This run uses the IHP SG13G2 PDK with a modified .lib file. The gates' delay, capacitance and power values were changed, so the results differ from those of the original IHP SG13G2. The other PDK files (.lef, .gds, wire RC) are unchanged.

File: src/rtl/armleocpu_regfile_reader_pkg.sv
// Shared state encodings for the register-file read sequencer.
package armleocpu_regfile_reader_pkg;

  typedef enum logic [2:0] {
    StClear,
    StIdle,
    StRd2,
    StCap,
    StResp
  } rdr_state_e;

endpackage

File: src/rtl/armleocpu_regfile_reader.sv
// Register-file read sequencer: clears the storage lane after reset, then serves two-operand
// reads over a single read port while letting writebacks through to the write port.
module armleocpu_regfile_reader
  import armleocpu_regfile_reader_pkg::*;
#(
  parameter int unsigned ELEMENTS_W = 5,
  parameter int unsigned WIDTH      = 32
) (
  input  logic                  clk,
  input  logic                  rst_n,

  input  logic                  req_valid,
  output logic                  req_ready,
  input  logic [ELEMENTS_W-1:0] req_rs1,
  input  logic [ELEMENTS_W-1:0] req_rs2,

  output logic                  rsp_valid,
  input  logic                  rsp_ready,
  output logic [WIDTH-1:0]      rsp_rs1_data,
  output logic [WIDTH-1:0]      rsp_rs2_data,

  input  logic                  wb_valid,
  output logic                  wb_ready,
  input  logic [ELEMENTS_W-1:0] wb_rd,
  input  logic [WIDTH-1:0]      wb_data,

  output logic [ELEMENTS_W-1:0] rf_readaddress,
  output logic                  rf_read,
  input  logic [WIDTH-1:0]      rf_readdata,
  output logic [ELEMENTS_W-1:0] rf_writeaddress,
  output logic                  rf_write,
  output logic [WIDTH-1:0]      rf_writedata,

  output logic                  init_done
);

  localparam logic [ELEMENTS_W-1:0] LastAddr = '1;

  rdr_state_e            state_q, state_d;
  logic [ELEMENTS_W-1:0] cnt_q, cnt_d;
  logic [ELEMENTS_W-1:0] rs1_q, rs1_d, rs2_q, rs2_d;
  logic [WIDTH-1:0]      rs1_data_q, rs1_data_d, rs2_data_q, rs2_data_d;
  logic [WIDTH-1:0]      byp_data_q, byp_data_d;
  logic                  byp_valid_q, byp_valid_d;
  logic                  rsp_valid_q, rsp_valid_d;
  logic                  wb_fire;

  assign req_ready    = (state_q == StIdle);
  assign wb_ready     = (state_q != StClear);
  assign init_done    = (state_q != StClear);
  assign wb_fire      = wb_valid & wb_ready;
  assign rsp_valid    = rsp_valid_q;
  assign rsp_rs1_data = rs1_data_q;
  assign rsp_rs2_data = rs2_data_q;

  always_ff @(posedge clk or negedge rst_n) begin
    if (!rst_n) begin
      state_q     <= StClear;
      cnt_q       <= '0;
      rs1_q       <= '0;
      rs2_q       <= '0;
      rs1_data_q  <= '0;
      rs2_data_q  <= '0;
      byp_data_q  <= '0;
      byp_valid_q <= 1'b0;
      rsp_valid_q <= 1'b0;
    end else begin
      state_q     <= state_d;
      cnt_q       <= cnt_d;
      rs1_q       <= rs1_d;
      rs2_q       <= rs2_d;
      rs1_data_q  <= rs1_data_d;
      rs2_data_q  <= rs2_data_d;
      byp_data_q  <= byp_data_d;
      byp_valid_q <= byp_valid_d;
      rsp_valid_q <= rsp_valid_d;
    end
  end

  always_comb begin
    state_d     = state_q;
    cnt_d       = cnt_q;
    rs1_d       = rs1_q;
    rs2_d       = rs2_q;
    rs1_data_d  = rs1_data_q;
    rs2_data_d  = rs2_data_q;
    byp_data_d  = byp_data_q;
    byp_valid_d = byp_valid_q;
    rsp_valid_d = rsp_valid_q;
    unique case (state_q)
      StClear: begin
        cnt_d = cnt_q + 1'b1;
        if (cnt_q == LastAddr) state_d = StIdle;
      end
      StIdle: begin
        if (req_valid) begin
          rs1_d       = req_rs1;
          rs2_d       = req_rs2;
          // The rs1 read this cycle sees pre-write data, so remember a same-cycle writeback.
          byp_valid_d = wb_fire && (wb_rd == req_rs1);
          byp_data_d  = wb_data;
          state_d     = StRd2;
        end
      end
      StRd2: begin
        if (rs1_q == '0)     rs1_data_d = '0;
        else if (byp_valid_q) rs1_data_d = byp_data_q;
        else                  rs1_data_d = rf_readdata;
        state_d = StCap;
      end
      StCap: begin
        rs2_data_d  = (rs2_q == '0) ? '0 : rf_readdata;
        rsp_valid_d = 1'b1;
        state_d     = StResp;
      end
      StResp: begin
        if (rsp_ready) begin
          rsp_valid_d = 1'b0;
          state_d     = StIdle;
        end
      end
      default: state_d = StClear;
    endcase
  end

  always_comb begin
    rf_read        = 1'b0;
    rf_readaddress = req_rs1;
    if ((state_q == StIdle) && req_valid) rf_read = 1'b1;
    if (state_q == StRd2) begin
      rf_read        = 1'b1;
      rf_readaddress = rs2_q;
    end
    if (state_q == StClear) begin
      rf_write        = 1'b1;
      rf_writeaddress = cnt_q;
      rf_writedata    = '0;
    end else begin
      rf_write        = wb_fire && (wb_rd != '0);
      rf_writeaddress = wb_rd;
      rf_writedata    = wb_data;
    end
  end

endmodule

File: config.mk
export PLATFORM = ihp-sg13g2
export DESIGN_NAME = armleocpu_regfile_reader
export DESIGN_NICKNAME = d
export VERILOG_FILES = /design/src/rtl/armleocpu_regfile_reader_pkg.sv /design/src/rtl/armleocpu_regfile_reader.sv
export SDC_FILE = /design/constraint.sdc
export NUM_CORES = 1
export LEC_CHECK = 0
export BUFFER_PORTS_ARGS = -buffer_cell sg13g2_buf_4
export CAP_MARGIN = 30
export CORE_MARGIN = 22
export CORE_UTILIZATION = 56
export CTS_CLUSTER_SIZE = 8
export DETAILED_ROUTE_END_ITERATION = 10
export LIB_FILES = /design/modified/sg13g2_stdcell_typ_1p20V_25C.lib
export PLACE_DENSITY = 0.88
export SYNTH_ARGS = -nofsm -noshare
export SYNTH_HDL_FRONTEND = slang
export SYNTH_SLANG_ARGS = --single-unit
File: constraint.sdc
create_clock -name clk -period 2.1 [get_ports clk]
set_clock_uncertainty 0.05 [all_clocks]
set_input_delay 0.105 -clock clk [delete_from_list [all_inputs] [get_ports clk]]
set_output_delay 0.105 -clock clk [all_outputs]
set_load 0.05 [all_outputs]
File: ihp-sg13g2_excerpts/config.mk
# From ihp-sg13g2/config.mk (excerpt)
# A value set with ?= is a default, which the design's own settings replace.
export DONT_USE_CELLS += \
sg13g2_lgcp_1 \
sg13g2_sighold \
sg13g2_slgcp_1 \
sg13g2_dfrbp_2
export CORE_MARGIN ?= 17.5
export PLACE_DENSITY ?= 0.65
export MIN_ROUTING_LAYER    ?= Metal2
export MAX_ROUTING_LAYER    ?= Metal5
File: ihp-sg13g2_excerpts/tech.lef
# From ihp-sg13g2/lef/sg13g2_tech.lef (excerpt)
LAYER Metal1
  TYPE ROUTING ;
  DIRECTION HORIZONTAL ;
  PITCH 0.42 ;
  WIDTH 0.16 ;
END Metal1
LAYER Metal2
  TYPE ROUTING ;
  DIRECTION VERTICAL ;
  PITCH 0.48 ;
  WIDTH 0.20 ;
END Metal2
LAYER Metal3
  TYPE ROUTING ;
  DIRECTION HORIZONTAL ;
  PITCH 0.42 ;
  WIDTH 0.20 ;
END Metal3
LAYER Metal4
  TYPE ROUTING ;
  DIRECTION VERTICAL ;
  PITCH 0.48 ;
  WIDTH 0.20 ;
END Metal4
LAYER Metal5
  TYPE ROUTING ;
  DIRECTION HORIZONTAL ;
  PITCH 0.42 ;
  WIDTH 0.20 ;
END Metal5
# From ihp-sg13g2/lef/sg13g2_stdcell.lef (excerpt)
SITE CoreSite
  CLASS CORE ;
  SIZE 0.48 BY 3.78 ;
END CoreSite
File: ihp-sg13g2_excerpts/setRC.tcl
# From ihp-sg13g2/setRC.tcl (excerpt)
# Resistance in kohm and capacitance in pF, per um of wire. Final timing uses extracted values instead.
set_layer_rc -layer Metal2 -resistance 2.53519E-03 -capacitance 1.69121E-04
set_layer_rc -layer Metal3 -resistance 1.54329E-03 -capacitance 1.82832E-04
set_layer_rc -layer Metal4 -resistance 6.31424E-04 -capacitance 1.66454E-04
set_layer_rc -layer Metal5 -resistance 6.84051E-04 -capacitance 8.57431E-05
set_wire_rc -signal -resistance 2.07259E-03 -capacitance 1.73072E-04
set_wire_rc -clock -resistance 2.48603E-03 -capacitance 1.44812E-04
File: ihp-sg13g2_excerpts/modified/cells.lib
/* Modified .lib (not the original IHP SG13G2 values) */
/* An excerpt, not the whole library; the values are the modified ones that the flow read. It holds,
   for a selection of cell families, the type with the most total area after synthesis (run 1). It
   also covers part of the worst setup path after synthesis (run 1). Delay tables are given for some
   arcs of that path, cut to the rows and columns near its slews and loads. Where several tables fit
   an arc's edges, the slowest sets its delay; tables that set no delay on this path are left out.
   The other tables are samples, cut to their first index points. Other cells, attributes and tables
   are omitted. */
/* /design/modified/sg13g2_stdcell_typ_1p20V_25C.lib (modified) */
library (sg13g2_stdcell_typ_1p20V_25C) {
  delay_model : table_lookup;
  capacitive_load_unit (1,pf);
  leakage_power_unit : "1pW";
  time_unit : "1ns";
  voltage_unit : "1V";
  nom_voltage : 1.2;
  power_lut_template (POWER_7x7ds1) {
    variable_1 : input_transition_time;
    variable_2 : total_output_net_capacitance;
  }
  lu_table_template (TIMING_DELAY_7x7ds1) {
    variable_1 : input_net_transition;
    variable_2 : total_output_net_capacitance;
  }
  power_lut_template (passive_POWER_7x1ds1) {
    variable_1 : input_transition_time;
  }
  cell (sg13g2_a21o_1) {
    area : 12.7008;
    cell_leakage_power : 112.39;
    pin (X) {
      direction : "output";
      function : "((A1*A2)+B1)";
      timing () {
        related_pin : "A1";
        timing_sense : positive_unate;
        timing_type : combinational;
        cell_rise (TIMING_DELAY_7x7ds1) {
          index_1 ("0.0186, 0.0966");
          index_2 ("0.001, 0.0234");
          values ( \
            "0.0726918, 0.136314", \
            "0.104979, 0.168713" \
          );
        }
      }
    }
    pin (A1) {
      direction : "input";
      capacitance : 0.00263605;
    }
    pin (A2) {
      direction : "input";
      capacitance : 0.00272312;
    }
    pin (B1) {
      direction : "input";
      capacitance : 0.00255268;
    }
  }
  cell (sg13g2_and2_1) {
    area : 9.072;
    cell_leakage_power : 122.473;
    pin (X) {
      direction : "output";
      function : "(A*B)";
      timing () {
        related_pin : "B";
        timing_sense : positive_unate;
        timing_type : combinational;
        cell_rise (TIMING_DELAY_7x7ds1) {
          index_1 ("0.174, 0.3294");
          index_2 ("0.001, 0.0234");
          values ( \
            "0.133917, 0.211122", \
            "0.167058, 0.247014" \
          );
        }
      }
    }
    pin (A) {
      direction : "input";
      capacitance : 0.00272054;
    }
    pin (B) {
      direction : "input";
      capacitance : 0.00271365;
    }
  }
  cell (sg13g2_buf_1) {
    area : 7.2576;
    cell_leakage_power : 84.9441;
    pin (X) {
      direction : "output";
      function : "A";
    }
    pin (A) {
      direction : "input";
      capacitance : 0.00285187;
    }
  }
  cell (sg13g2_buf_16) {
    area : 45.36;
    pin (X) {
      direction : "output";
      function : "A";
      timing () {
        related_pin : "A";
        timing_sense : positive_unate;
        timing_type : combinational;
        cell_rise (TIMING_DELAY_7x7ds1) {
          index_1 ("0.0186, 0.0966");
          index_2 ("0.001, 0.3744, 0.624");
          values ( \
            "0.0447757, 0.103954, 0.139202", \
            "0.074888, 0.135021, 0.170195" \
          );
        }
      }
    }
    pin (A) {
      direction : "input";
      capacitance : 0.0214829;
    }
  }
  cell (sg13g2_buf_8) {
    area : 23.5872;
    pin (X) {
      direction : "output";
      function : "A";
      timing () {
        related_pin : "A";
        timing_sense : positive_unate;
        timing_type : combinational;
        cell_rise (TIMING_DELAY_7x7ds1) {
          index_1 ("0.0186, 0.0966");
          index_2 ("0.001, 0.1872");
          values ( \
            "0.0446963, 0.102969", \
            "0.0749428, 0.134156" \
          );
        }
      }
    }
    pin (A) {
      direction : "input";
      capacitance : 0.0107929;
    }
  }
  cell (sg13g2_dfrbpq_1) {
    area : 48.9888;
    cell_leakage_power : 464.57;
    pin (Q) {
      direction : "output";
      function : "IQ";
      timing () {
        related_pin : "CLK";
        timing_sense : non_unate;
        timing_type : rising_edge;
        cell_rise (TIMING_DELAY_7x7ds1) {
          index_1 ("0.0186, 0.0966");
          index_2 ("0.0234, 0.039");
          values ( \
            "0.225987, 0.270169", \
            "0.264896, 0.309197" \
          );
        }
      }
    }
    pin (CLK) {
      direction : "input";
      capacitance : 0.00252041;
      internal_power () {
        rise_power (passive_POWER_7x1ds1) {
          index_1 ("0.0186, 0.0966, 0.174");
          values ( \
            "0.00905838, 0.00874161, 0.00876326" \
          );
        }
      }
    }
    pin (D) {
      direction : "input";
      capacitance : 0.00129185;
    }
    pin (RESET_B) {
      direction : "input";
      capacitance : 0.00462886;
    }
    ff (IQ,IQN) {
      clear : "RESET_B'";
      clocked_on : "CLK";
      next_state : "D";
    }
  }
  cell (sg13g2_inv_1) {
    area : 5.4432;
    cell_leakage_power : 49.7725;
    pin (Y) {
      direction : "output";
      function : "!(A)";
      timing () {
        related_pin : "A";
        timing_sense : negative_unate;
        timing_type : combinational;
        cell_rise (TIMING_DELAY_7x7ds1) {
          index_1 ("0.0186, 0.0966");
          index_2 ("0.001, 0.0234, 0.039");
          values ( \
            "0.0156292, 0.0645216, 0.0973841", \
            "0.0302734, 0.096808, 0.13098" \
          );
        }
      }
    }
    pin (A) {
      direction : "input";
      capacitance : 0.0026954;
    }
  }
  cell (sg13g2_mux2_1) {
    area : 18.144;
    cell_leakage_power : 335.021;
    pin (X) {
      direction : "output";
      function : "(!S*A0)+(S*A1)";
      timing () {
        related_pin : "S";
        timing_sense : negative_unate;
        timing_type : combinational;
        when : "(A0 * !A1)";
        cell_fall (TIMING_DELAY_7x7ds1) {
          index_1 ("0.0186, 0.0966, 0.174");
          index_2 ("0.001, 0.0234");
          values ( \
            "0.174645, 0.257902", \
            "0.21671, 0.299876", \
            "0.243515, 0.326533" \
          );
        }
      }
      internal_power () {
        related_pin : "S";
        rise_power (POWER_7x7ds1) {
          index_1 ("0.0186, 0.0966, 0.174");
          index_2 ("0.001, 0.0234");
          values ( \
            "0.00825986, 0.00860621", \
            "0.00817674, 0.00850552", \
            "0.00814835, 0.0084127" \
          );
        }
      }
    }
    pin (A0) {
      direction : "input";
      capacitance : 0.00266933;
    }
    pin (A1) {
      direction : "input";
      capacitance : 0.00276923;
    }
    pin (S) {
      direction : "input";
      capacitance : 0.0048483;
    }
  }
  cell (sg13g2_nand2_1) {
    area : 7.2576;
    cell_leakage_power : 60.1217;
    pin (Y) {
      direction : "output";
      function : "!(A*B)";
      timing () {
        related_pin : "A";
        timing_sense : negative_unate;
        timing_type : combinational;
        cell_rise (TIMING_DELAY_7x7ds1) {
          index_1 ("0.0186, 0.0966");
          index_2 ("0.001, 0.0234, 0.039");
          values ( \
            "0.0272616, 0.104232, 0.156115", \
            "0.0524467, 0.155416, 0.209149" \
          );
        }
      }
      internal_power () {
        related_pin : "B";
        rise_power (POWER_7x7ds1) {
          index_1 ("0.0186, 0.0966, 0.174");
          index_2 ("0.001, 0.0234");
          values ( \
            "0.00174552, 0.00187754", \
            "0.00160901, 0.00175573", \
            "0.00171311, 0.00170054" \
          );
        }
      }
    }
    pin (A) {
      direction : "input";
      capacitance : 0.00369399;
    }
    pin (B) {
      direction : "input";
      capacitance : 0.00381199;
    }
  }
  cell (sg13g2_nor2b_1) {
    area : 9.072;
    cell_leakage_power : 139.376;
    pin (Y) {
      direction : "output";
      function : "!(A+!B_N)";
    }
    pin (A) {
      direction : "input";
      capacitance : 0.00382976;
    }
    pin (B_N) {
      direction : "input";
      capacitance : 0.00296837;
    }
  }
  cell (sg13g2_nor2b_2) {
    area : 12.7008;
    pin (Y) {
      direction : "output";
      function : "!(A+!B_N)";
      timing () {
        related_pin : "B_N";
        timing_sense : positive_unate;
        timing_type : combinational;
        cell_rise (TIMING_DELAY_7x7ds1) {
          index_1 ("0.0186, 0.0966, 0.174, 0.3294");
          index_2 ("0.001, 0.0468, 0.078, 0.1296");
          values ( \
            "0.0997678, 0.271757, 0.385801, 0.574413", \
            "0.148062, 0.320201, 0.434607, 0.623451", \
            "0.180124, 0.353271, 0.467632, 0.656412", \
            "0.227198, 0.402375, 0.516785, 0.70543" \
          );
        }
      }
    }
    pin (A) {
      direction : "input";
      capacitance : 0.00742986;
    }
    pin (B_N) {
      direction : "input";
      capacitance : 0.00351142;
    }
  }
  cell (sg13g2_o21ai_1) {
    area : 9.072;
    cell_leakage_power : 160.833;
    pin (Y) {
      direction : "output";
      function : "!((A1+A2)*B1)";
      timing () {
        related_pin : "A1";
        timing_sense : negative_unate;
        timing_type : combinational;
        cell_rise (TIMING_DELAY_7x7ds1) {
          index_1 ("0.0186, 0.0966, 0.174");
          index_2 ("0.001, 0.0234");
          values ( \
            "0.0501311, 0.16772", \
            "0.0715112, 0.192024", \
            "0.085413, 0.212824" \
          );
        }
      }
    }
    pin (A1) {
      direction : "input";
      capacitance : 0.00404586;
    }
    pin (A2) {
      direction : "input";
      capacitance : 0.00400872;
    }
    pin (B1) {
      direction : "input";
      capacitance : 0.00385156;
    }
  }
  cell (sg13g2_or2_1) {
    area : 9.072;
    cell_leakage_power : 78.1286;
    pin (X) {
      direction : "output";
      function : "(A+B)";
      timing () {
        related_pin : "A";
        timing_sense : positive_unate;
        timing_type : combinational;
        cell_rise (TIMING_DELAY_7x7ds1) {
          index_1 ("0.0186, 0.0966");
          index_2 ("0.001, 0.0234");
          values ( \
            "0.045657, 0.0990962", \
            "0.0757596, 0.129623" \
          );
        }
      }
    }
    pin (A) {
      direction : "input";
      capacitance : 0.00281437;
    }
    pin (B) {
      direction : "input";
      capacitance : 0.00261872;
    }
  }
  cell (sg13g2_xnor2_1) {
    area : 14.5152;
    cell_leakage_power : 177.238;
    pin (Y) {
      direction : "output";
      function : "!(A^B)";
      timing () {
        related_pin : "A";
        timing_sense : non_unate;
        timing_type : combinational;
        cell_rise (TIMING_DELAY_7x7ds1) {
          index_1 ("0.0186, 0.0966");
          index_2 ("0.001, 0.0234, 0.039");
          values ( \
            "0.0647314, 0.221834, 0.328853", \
            "0.097506, 0.260114, 0.367566" \
          );
        }
      }
    }
    pin (A) {
      direction : "input";
      capacitance : 0.00584666;
    }
    pin (B) {
      direction : "input";
      capacitance : 0.00529184;
    }
  }
}
(results with the modified .lib)
-- Use of the excerpt's cells after synthesis (run 1)
- instances and area (cell ; count ; area (µm²)):
    dfrbpq_1 ; 116 ; 5682.7
    mux2_1 ; 52 ; 943.5
    nand2_1 ; 70 ; 508.0
    a21o_1 ; 32 ; 406.4
    nor2b_1 ; 35 ; 317.5
    o21ai_1 ; 35 ; 317.5
    and2_1 ; 34 ; 308.4
    buf_1 ; 29 ; 210.5
    buf_16 ; 4 ; 181.4
    xnor2_1 ; 7 ; 101.6
    or2_1 ; 3 ; 27.2
    nor2b_2 ; 2 ; 25.4
    buf_8 ; 1 ; 23.6
    inv_1 ; 4 ; 21.8
    other types (14) ; 90 ; 870.9
    all cells ; 514 ; 9946.5

-- Worst setup path after synthesis (run 1), arc by arc
Ideal clock, no wire load.
- path type: register to register
- clock arrival at the launching flip-flop: 0.0000 ns
- arc by arc (cell ; arc ; edges ; slew at the input (ns) ; fanout ; load capacitance (pF) ; cell delay (ns)):
    dfrbpq_1 ; CLK->Q ; rise->rise ; 0.0000 ; 6 ; 0.0234 ; 0.2167
    nor2b_2 ; B_N->Y ; rise->rise ; 0.1052 ; 3 ; 0.0103 ; 0.1866
    nor2b_2 ; B_N->Y ; rise->rise ; 0.0893 ; 4 ; 0.0597 ; 0.3631
    and2_1 ; B->X ; rise->rise ; 0.3289 ; 1 ; 0.0110 ; 0.2025
    buf_8 ; A->X ; rise->rise ; 0.0692 ; 7 ; 0.1020 ; 0.0963
    buf_16 ; A->X ; rise->rise ; 0.0517 ; 10 ; 0.0489 ; 0.0652
    mux2_1 ; S->X ; rise->fall ; 0.0220 ; 1 ; 0.0013 ; 0.1776
- arrival: 1.3081 ns
- data required time: 1.9230 ns
- setup slack: 0.6149 ns

(results with the modified .lib)
==> metrics.md, run 1 <==
| Metric | Value |
|---|---|
| Outcome | `finished with violations` |
| Violated checks | `max-fanout violations` |
| F_max | `543 MHz` |
| WL final | `28500 um` |
| Hpwl dp | `19900 um` |
| # fillers | `529` |
| # nets final | `952` |
| Critical path launch point type | `flop` |
| Netlist cell types | `28` |
| CP most frequent cell | `buf_1` |
| Syn. warnings | `1` |
| N_taps | `0` |
| Final period util | `0.876` |
| Critical path's largest stage delay | `0.34 ns` |
| Worst-margin pin slew | `0.552 ns` |
| GRT overflow | `0` |
| Worst VDD drop | `0.00758 V` |
| IO Port Bufs | `195` |
| Max clock buf depth | `3` |
| Hold Crit Start | `wb_valid` |
| PwrDens | `714 nW/um^2` |
| Largest net degree at the start of global routing | `17` |
| N_diodes | `0` |
| Metal2 WL | `16200 um` |
| Max Cap Viol | `0` |
| Post-Place Cells | `740` |
| Clock Latency Late Sink | `0.35 ns` |
| Slew Viols, Final | `0` |
| Pre-CTS setup slack | `0.426 ns` |
| H-tree depth | `5` |
| Crit path max-delay family | `buffers and inverters` |
| Synthesized Nets | `598` |
| Hold WC Path Type | `primary input to flop` |
| Avg WL per Cell | `32.5 um` |
| Post-route setup slack | `0.260 ns` |
| Global Route Usage Sum | `0.123` |
| Slowest CP cell | `nor3_2` |
| Iter 0 DRT Violations | `347` |
| Die ar. | `31400 sq um` |
| WL Metal3 | `11000 um` |
| WP data arrival | `1.69 ns` |
| Crit-path cells | `nor3_2 > inv_1 > buf_1 > buf_1 > and2_1 > buf_4` |
| Metal4 WL post-DR | `1320 um` |
| I/O Pins | `196` |
| P&R area growth vs syn | `51.0%` |
| Relative slew slack | `0.780` |
| Initial Util | `0.565` |
| First-pass GRT wire length | `42800 um` |
| Share of cells above drive strength 1 | `0.285` |
| Area of the multi-input gates | `3760 sq um` |
| Final ANT Viol Nets | `0` |
| Drt first pass iters | `4` |
| Total power | `10700 uW` |
| Final hold viol count | `0` |
| Clk slew on worst S/H paths | `0.03 ns` |
| CP bufs+invs | `4` |
| Synth Register Bits | `116` |
| Setup crit start | `state_q[1]` |
| Worst path required time | `1.95 ns` |
| Min Tclk post-route | `1.84 ns` |
| Crit Path Max Fanout | `8` |
| # clock sinks | `116` |
| Final setup fails | `0` |
| Average size of a mapped cell | `19.4 sq um` |
| Core Rows | `35` |
| TritonCTS buffer count | `49` |
| Core ar. | `17600 sq um` |
| Post-synthesis sequential area ratio | `0.571` |
| Worst r2r src | `state_q[0]` |
| DRC | `0` |
| FF+latch area | `5680 sq um` |
| Leakage | `0.286 uW` |
| Vias in the first global route | `5486` |
| Vias | `5289` |
| Die H | `177 um` |
| Die width | `177 um` |
| Placed cell areas | `12800 sq um` |
| CTS resizes | `0` |
| RSZ-0062 raised after global routing | `no` |
| CTS tree | `done` |
| Count of mapped cells out of synthesis | `514` |
| TNS Setup | `0 ns` |
| Vias per cell | `6.02` |
| CP Capture Type | `primary output` |
| Initial antenna violation count | `0` |
| Fin area | `15000 sq um` |
| Post-route insts no fill | `878` |
| Root Driver | `buf_4` |
| Max-fanout violation count | `1` |
| Synthesized area | `9950 sq um` |
| CP Class | `flop to primary output` |
| RePlAce Congestion | `0.615` |
## registers in the layout (all words and copies together) (netlist names)
signal and cells:
rsp_rs1_data 32, rs2_q 5, state_q 3, rsp_valid 1, cnt_q 5, rsp_rs2_data 32
byp_valid_q 1, byp_data_q 32, rs1_q 5
## cells by family after synthesis
logic type / share of synthesized area
flops: 0.571
xor+xnor: 0.0146
compound gates: 0.105
buf+inv: 0.0509
simple gates: 0.163
mux: 0.0949
## report_power, final
group	switching [uW]	internal (uW)
clock	736	1180
combinational	2790	1880
sequential	490	3660
total	4020	6710
## worst reg2reg max path: stages (launching register included)
cell	delay [ns]
dfrbpq_1	0.25
nor2b_2	0.21
nor2b_2	0.23
and2_1	0.23
buf_1	0.18
buf_1	0.19
mux2_1	0.26
## repair_timing
item	in CTS	in global routing
setup buffers	0	0
hold endpoints to repair	83	0
hold buffers	77	0
## Yosys cell counts
master / count / area [sq um]
nand2b_1: 1 / 9.07
buf_1: 29 / 210
xor2_1: 3 / 43.5
buf_2: 6 / 54.4
nor2b_1: 35 / 318
dfrbpq_1: 116 / 5680
and2_1: 34 / 308
nor4_1: 4 / 43.5
nand4_1: 3 / 32.7
nor3_2: 1 / 16.3
mux2_1: 52 / 943
buf_4: 1 / 14.5
nor2b_2: 2 / 25.4
nand3b_1: 1 / 12.7
a21oi_1: 34 / 308
buf_16: 4 / 181
nor3_1: 32 / 290
a221oi_1: 1 / 14.5
nor2_1: 1 / 7.26
or4_1: 1 / 14.5
nand3_1: 1 / 9.07
xnor2_1: 7 / 102
o21ai_1: 35 / 318
or2_1: 3 / 27.2
buf_8: 1 / 23.6
inv_1: 4 / 21.8
nand2_1: 70 / 508
a21o_1: 32 / 406
## path summary, 6_finish.rpt
kind	endpoint	slack, ns	cells past startpoint
worst max-delay path	rf_writedata[10]	0.26	6
worst min-delay path	byp_valid_q	0.06	4
worst max register to register	rs2_q[1]	0.38	6
worst min register to register	rsp_rs2_data[25]	0.24	2
max in group asynchronous	rsp_rs2_data[20]	1.25	5
min in group asynchronous	rsp_rs1_data[4]	0.19	2
## stage by stage
step,hold WS (ns),utilization
2_1_floorplan,0.154,-
3_3_place_gp,0.214,0.730
3_5_place_dp,0.218,0.730
4_1_cts,0.0532,0.854
5_1_grt,0.0495,0.854
6_report,0.0574,0.854
## area by class of cell
type,count,share of cell area
Clock buffer,49,0.0570
Sequential cell,116,0.378
Timing Repair Buffer,344,0.309
Inverter,4,0.00145
Multi-Input combinational cell,353,0.250
Clock inverter,12,0.00435
## layer usage
metal / global-route usage / vias up / share of wire
Metal2: 0.349 / 2515 / 0.57
Metal5: 0 / - / 0.00042
Metal1: - / 2569 / -
Metal4: 0.00306 / 2 / 0.046
Metal3: 0.164 / 203 / 0.39
## cell usage in the layout, fill, tap and decap left out, types with 7 or more instances in the layout
cell,Yosys,final
dfrbpq_1,116,116
buf_1,29,69
and2_1,34,34
inv_1,4,16
o21ai_1,35,35
nand2_1,70,70
nor3_1,32,32
nor2b_1,35,35
a21oi_1,34,34
mux2_1,52,52
dlygate4sd3_1,0,77
buf_8,1,17
a21o_1,32,32
xnor2_1,7,7
buf_4,1,229
Power figures use the tool's default switching activity.
==> inputs of run 2 (changes only) <==
- BUFFER_PORTS_ARGS: -buffer_cell sg13g2_buf_4 -> unset
- CORE_UTILIZATION: 56 -> 57
- DONT_BUFFER_PORTS: unset -> 1
- GPL_TIMING_DRIVEN: unset -> 0
- PLACE_DENSITY: 0.88 -> 0.76
- SLEW_MARGIN: unset -> 15
(results with the modified .lib)
==> run 2 against run 1 <==
The run still ends with max-fanout violations unresolved. Final cell count fell by 22%. Largest power group is now sequential cells. Sequential cell count unchanged. Routed wire length is 8.9% lower. Total power decreased by 10%. Worst setup slack worse by 0.096 ns. Fmax shrank 4.9%. Die area decreased by 1.3%. Design area decreased by 17%. Critical path type unchanged. Critical endpoint is now rf_write. Core utilization is 12 points lower.
==> metrics.md, run 2 (synthesis gave the netlist of run 1 again) <==
| Metric | Value |
|---|---|
| Flop-to-flop setup slack | `0.21 ns` |
| CP bufs+invs | `3` |
| TritonCTS buffer count | `49` |
| Worst setup path end | `rf_write` |
| I/O Pins | `196` |
| Outcome | `finished with violations` |
| H-tree depth | `5` |
| Worst r2r src | `state_q[0]` |
| Worst VDD drop | `0.0108 V` |
| Hpwl dp | `18200 um` |
| Max-fanout violation count | `3` |
| Drt first pass iters | `4` |
| Final period util | `0.922` |
| Hold WC Path Type | `primary input to flop` |
| Worst path required time | `1.95 ns` |
| Setup crit start | `state_q[0]` |
| Relative slew slack | `0.759` |
| Worst path depth | `5` |
| GRT overflow | `0` |
| Reg2reg path depth | `7` |
| Core Rows | `34` |
| CP Capture Type | `primary output` |
| Leakage | `0.345 uW` |
| Worst-margin pin slew | `0.604 ns` |
| WP data arrival | `1.78 ns` |
| Vias in the first global route | `4716` |
| Clk slew on worst S/H paths | `0.03 ns` |
| Critical path launch point type | `flop` |
| Critical path's largest stage delay | `0.35 ns` |
| # clock sinks | `116` |
| # nets final | `762` |
| CTS tree | `done` |
| Crit Path Max Fanout | `8` |
| Share of cells above drive strength 1 | `0.0959` |
| PwrDens | `773 nW/um^2` |
| Final ANT Viol Nets | `0` |
| IO Port Bufs | `0` |
| Slowest CP cell | `nand2_1` |
| F_max | `516 MHz` |
| Violated checks | `max-fanout violations` |
| DRC | `0` |
| P&R area growth vs syn | `25.0%` |
| Max clock buf depth | `3` |
| Final setup fails | `0` |
| RePlAce Congestion | `0.598` |
| Die ar. | `31000 sq um` |
| Largest net degree at the start of global routing | `117` |
| N_diodes | `0` |
| Worst reg2reg path endpoint | `byp_data_q[17]` |
| First-pass GRT wire length | `38100 um` |
| Avg WL per Cell | `37.8 um` |
| Max Cap Viol | `0` |
| CP most frequent cell | `buf_1` |
| Post-Place Cells | `548` |
| Post-route insts no fill | `688` |
| Crit path max-delay family | `simple AND/OR/NAND/NOR gates` |
| Crit-path cells | `nor3_2 > inv_1 > buf_1 > buf_1 > nand2_1` |
| Min Tclk post-route | `1.94 ns` |
| Slew Viols, Final | `0` |
| N_taps | `0` |
| RSZ-0062 raised after global routing | `no` |
| Initial antenna violation count | `0` |
| Final hold viol count | `0` |
| Clock Latency Late Sink | `0.36 ns` |
| Global Route Usage Sum | `0.112` |
| Commonest non-fill, non-tap cell in the layout | `dfrbpq_1` |
| Vias | `4499` |
| Die width | `176 um` |
| WL final | `26000 um` |
| Hold slack | `0.0212 ns` |
| Vias per cell | `6.54` |
| TNS Setup | `0 ns` |
| Most frequent cells in the layout | `dfrbpq_1, dlygate4sd3_1, nand2_1` |
| Root Driver | `buf_4` |
| Die H | `176 um` |
| Initial Util | `0.586` |
| Core ar. | `17000 sq um` |
| Iter 0 DRT Violations | `213` |
| CP Class | `flop to primary output` |
[run 2: cell types whose count changed in the layout (fill, tap and decap cells not counted), sizes merged]
cell | before | now
buf | 316 | 125
dlygate4sd3 | 77 | 78
[run 2: metrics by stage]
step | worst slack, ns | util | total power (uW) | cell area, sq um
final | 0.164 | 0.733 | 9620 | 12400
after global routing | 0.0482 | 0.733 | 10000 | 12400
after CTS | 0.0350 | 0.728 | 9550 | 12400
after detailed placement | 0.243 | 0.601 | 7570 | 10200
after global placement | 0.501 | 0.586 | 7370 | 9950
after floorplan | 0.615 | - | 6870 | 9950
[run 2: report_power, final]
group | internal, uW | total (uW) | switching (uW)
clock | 1180 | 1900 | 725
sequential | 3660 | 5100 | 1440
combinational | 1030 | 2610 | 1580
total | 5870 | 9620 | 3750
[run 2: what timing repair did]
action / 4_1_cts / 5_1_grt
setup endpoints to repair: 0 / 1
gates resized for setup: 0 / 1
hold buffers: 76 / 3
setup buffers: 0 / 0
endpoints found under the hold margin: 225 / 94
[run 2: how the worst min path moves through the flow]
| stage | from | end | depth (start not counted) |
|---|---|---|---|
| floorplan | rst_n | byp_data_q[0] | 0 |
| global placement | rf_readdata[13] | rsp_rs2_data[13] | 2 |
| detailed placement | rf_readdata[14] | rsp_rs2_data[14] | 2 |
| CTS | rst_n | rsp_rs2_data[5] | 0 |
| global route | rf_readdata[20] | rsp_rs1_data[20] | 4 |
| finish | rf_readdata[20] | rsp_rs1_data[20] | 4 |
[run 2: layer usage]
metal | track usage | routed length, um
Metal4 | 0.00659 | 1100
Metal5 | 0 | 1
Metal2 | 0.283 | 13600
Metal3 | 0.171 | 11300
[run 2: area by class of cell]
cell class	instances	area, sq um
fillers	674	4530
plain buffers	41	484
multi-input cells	353	3760
repair buffers	113	1570
flip-flops and latches	116	5680
inverters	4	21.8
clock inverters	12	65.3
clock buffers	49	856
[run 2: worst reg2reg max path, stage delays in order, from the launching register on]
cell and delay [ns]:
dfrbpq_1 0.26, nor2b_2 0.21, nor2b_2 0.40, and2_1 0.21, buf_8 0.10, buf_16 0.07, buf_1 0.19, mux2_1 0.27
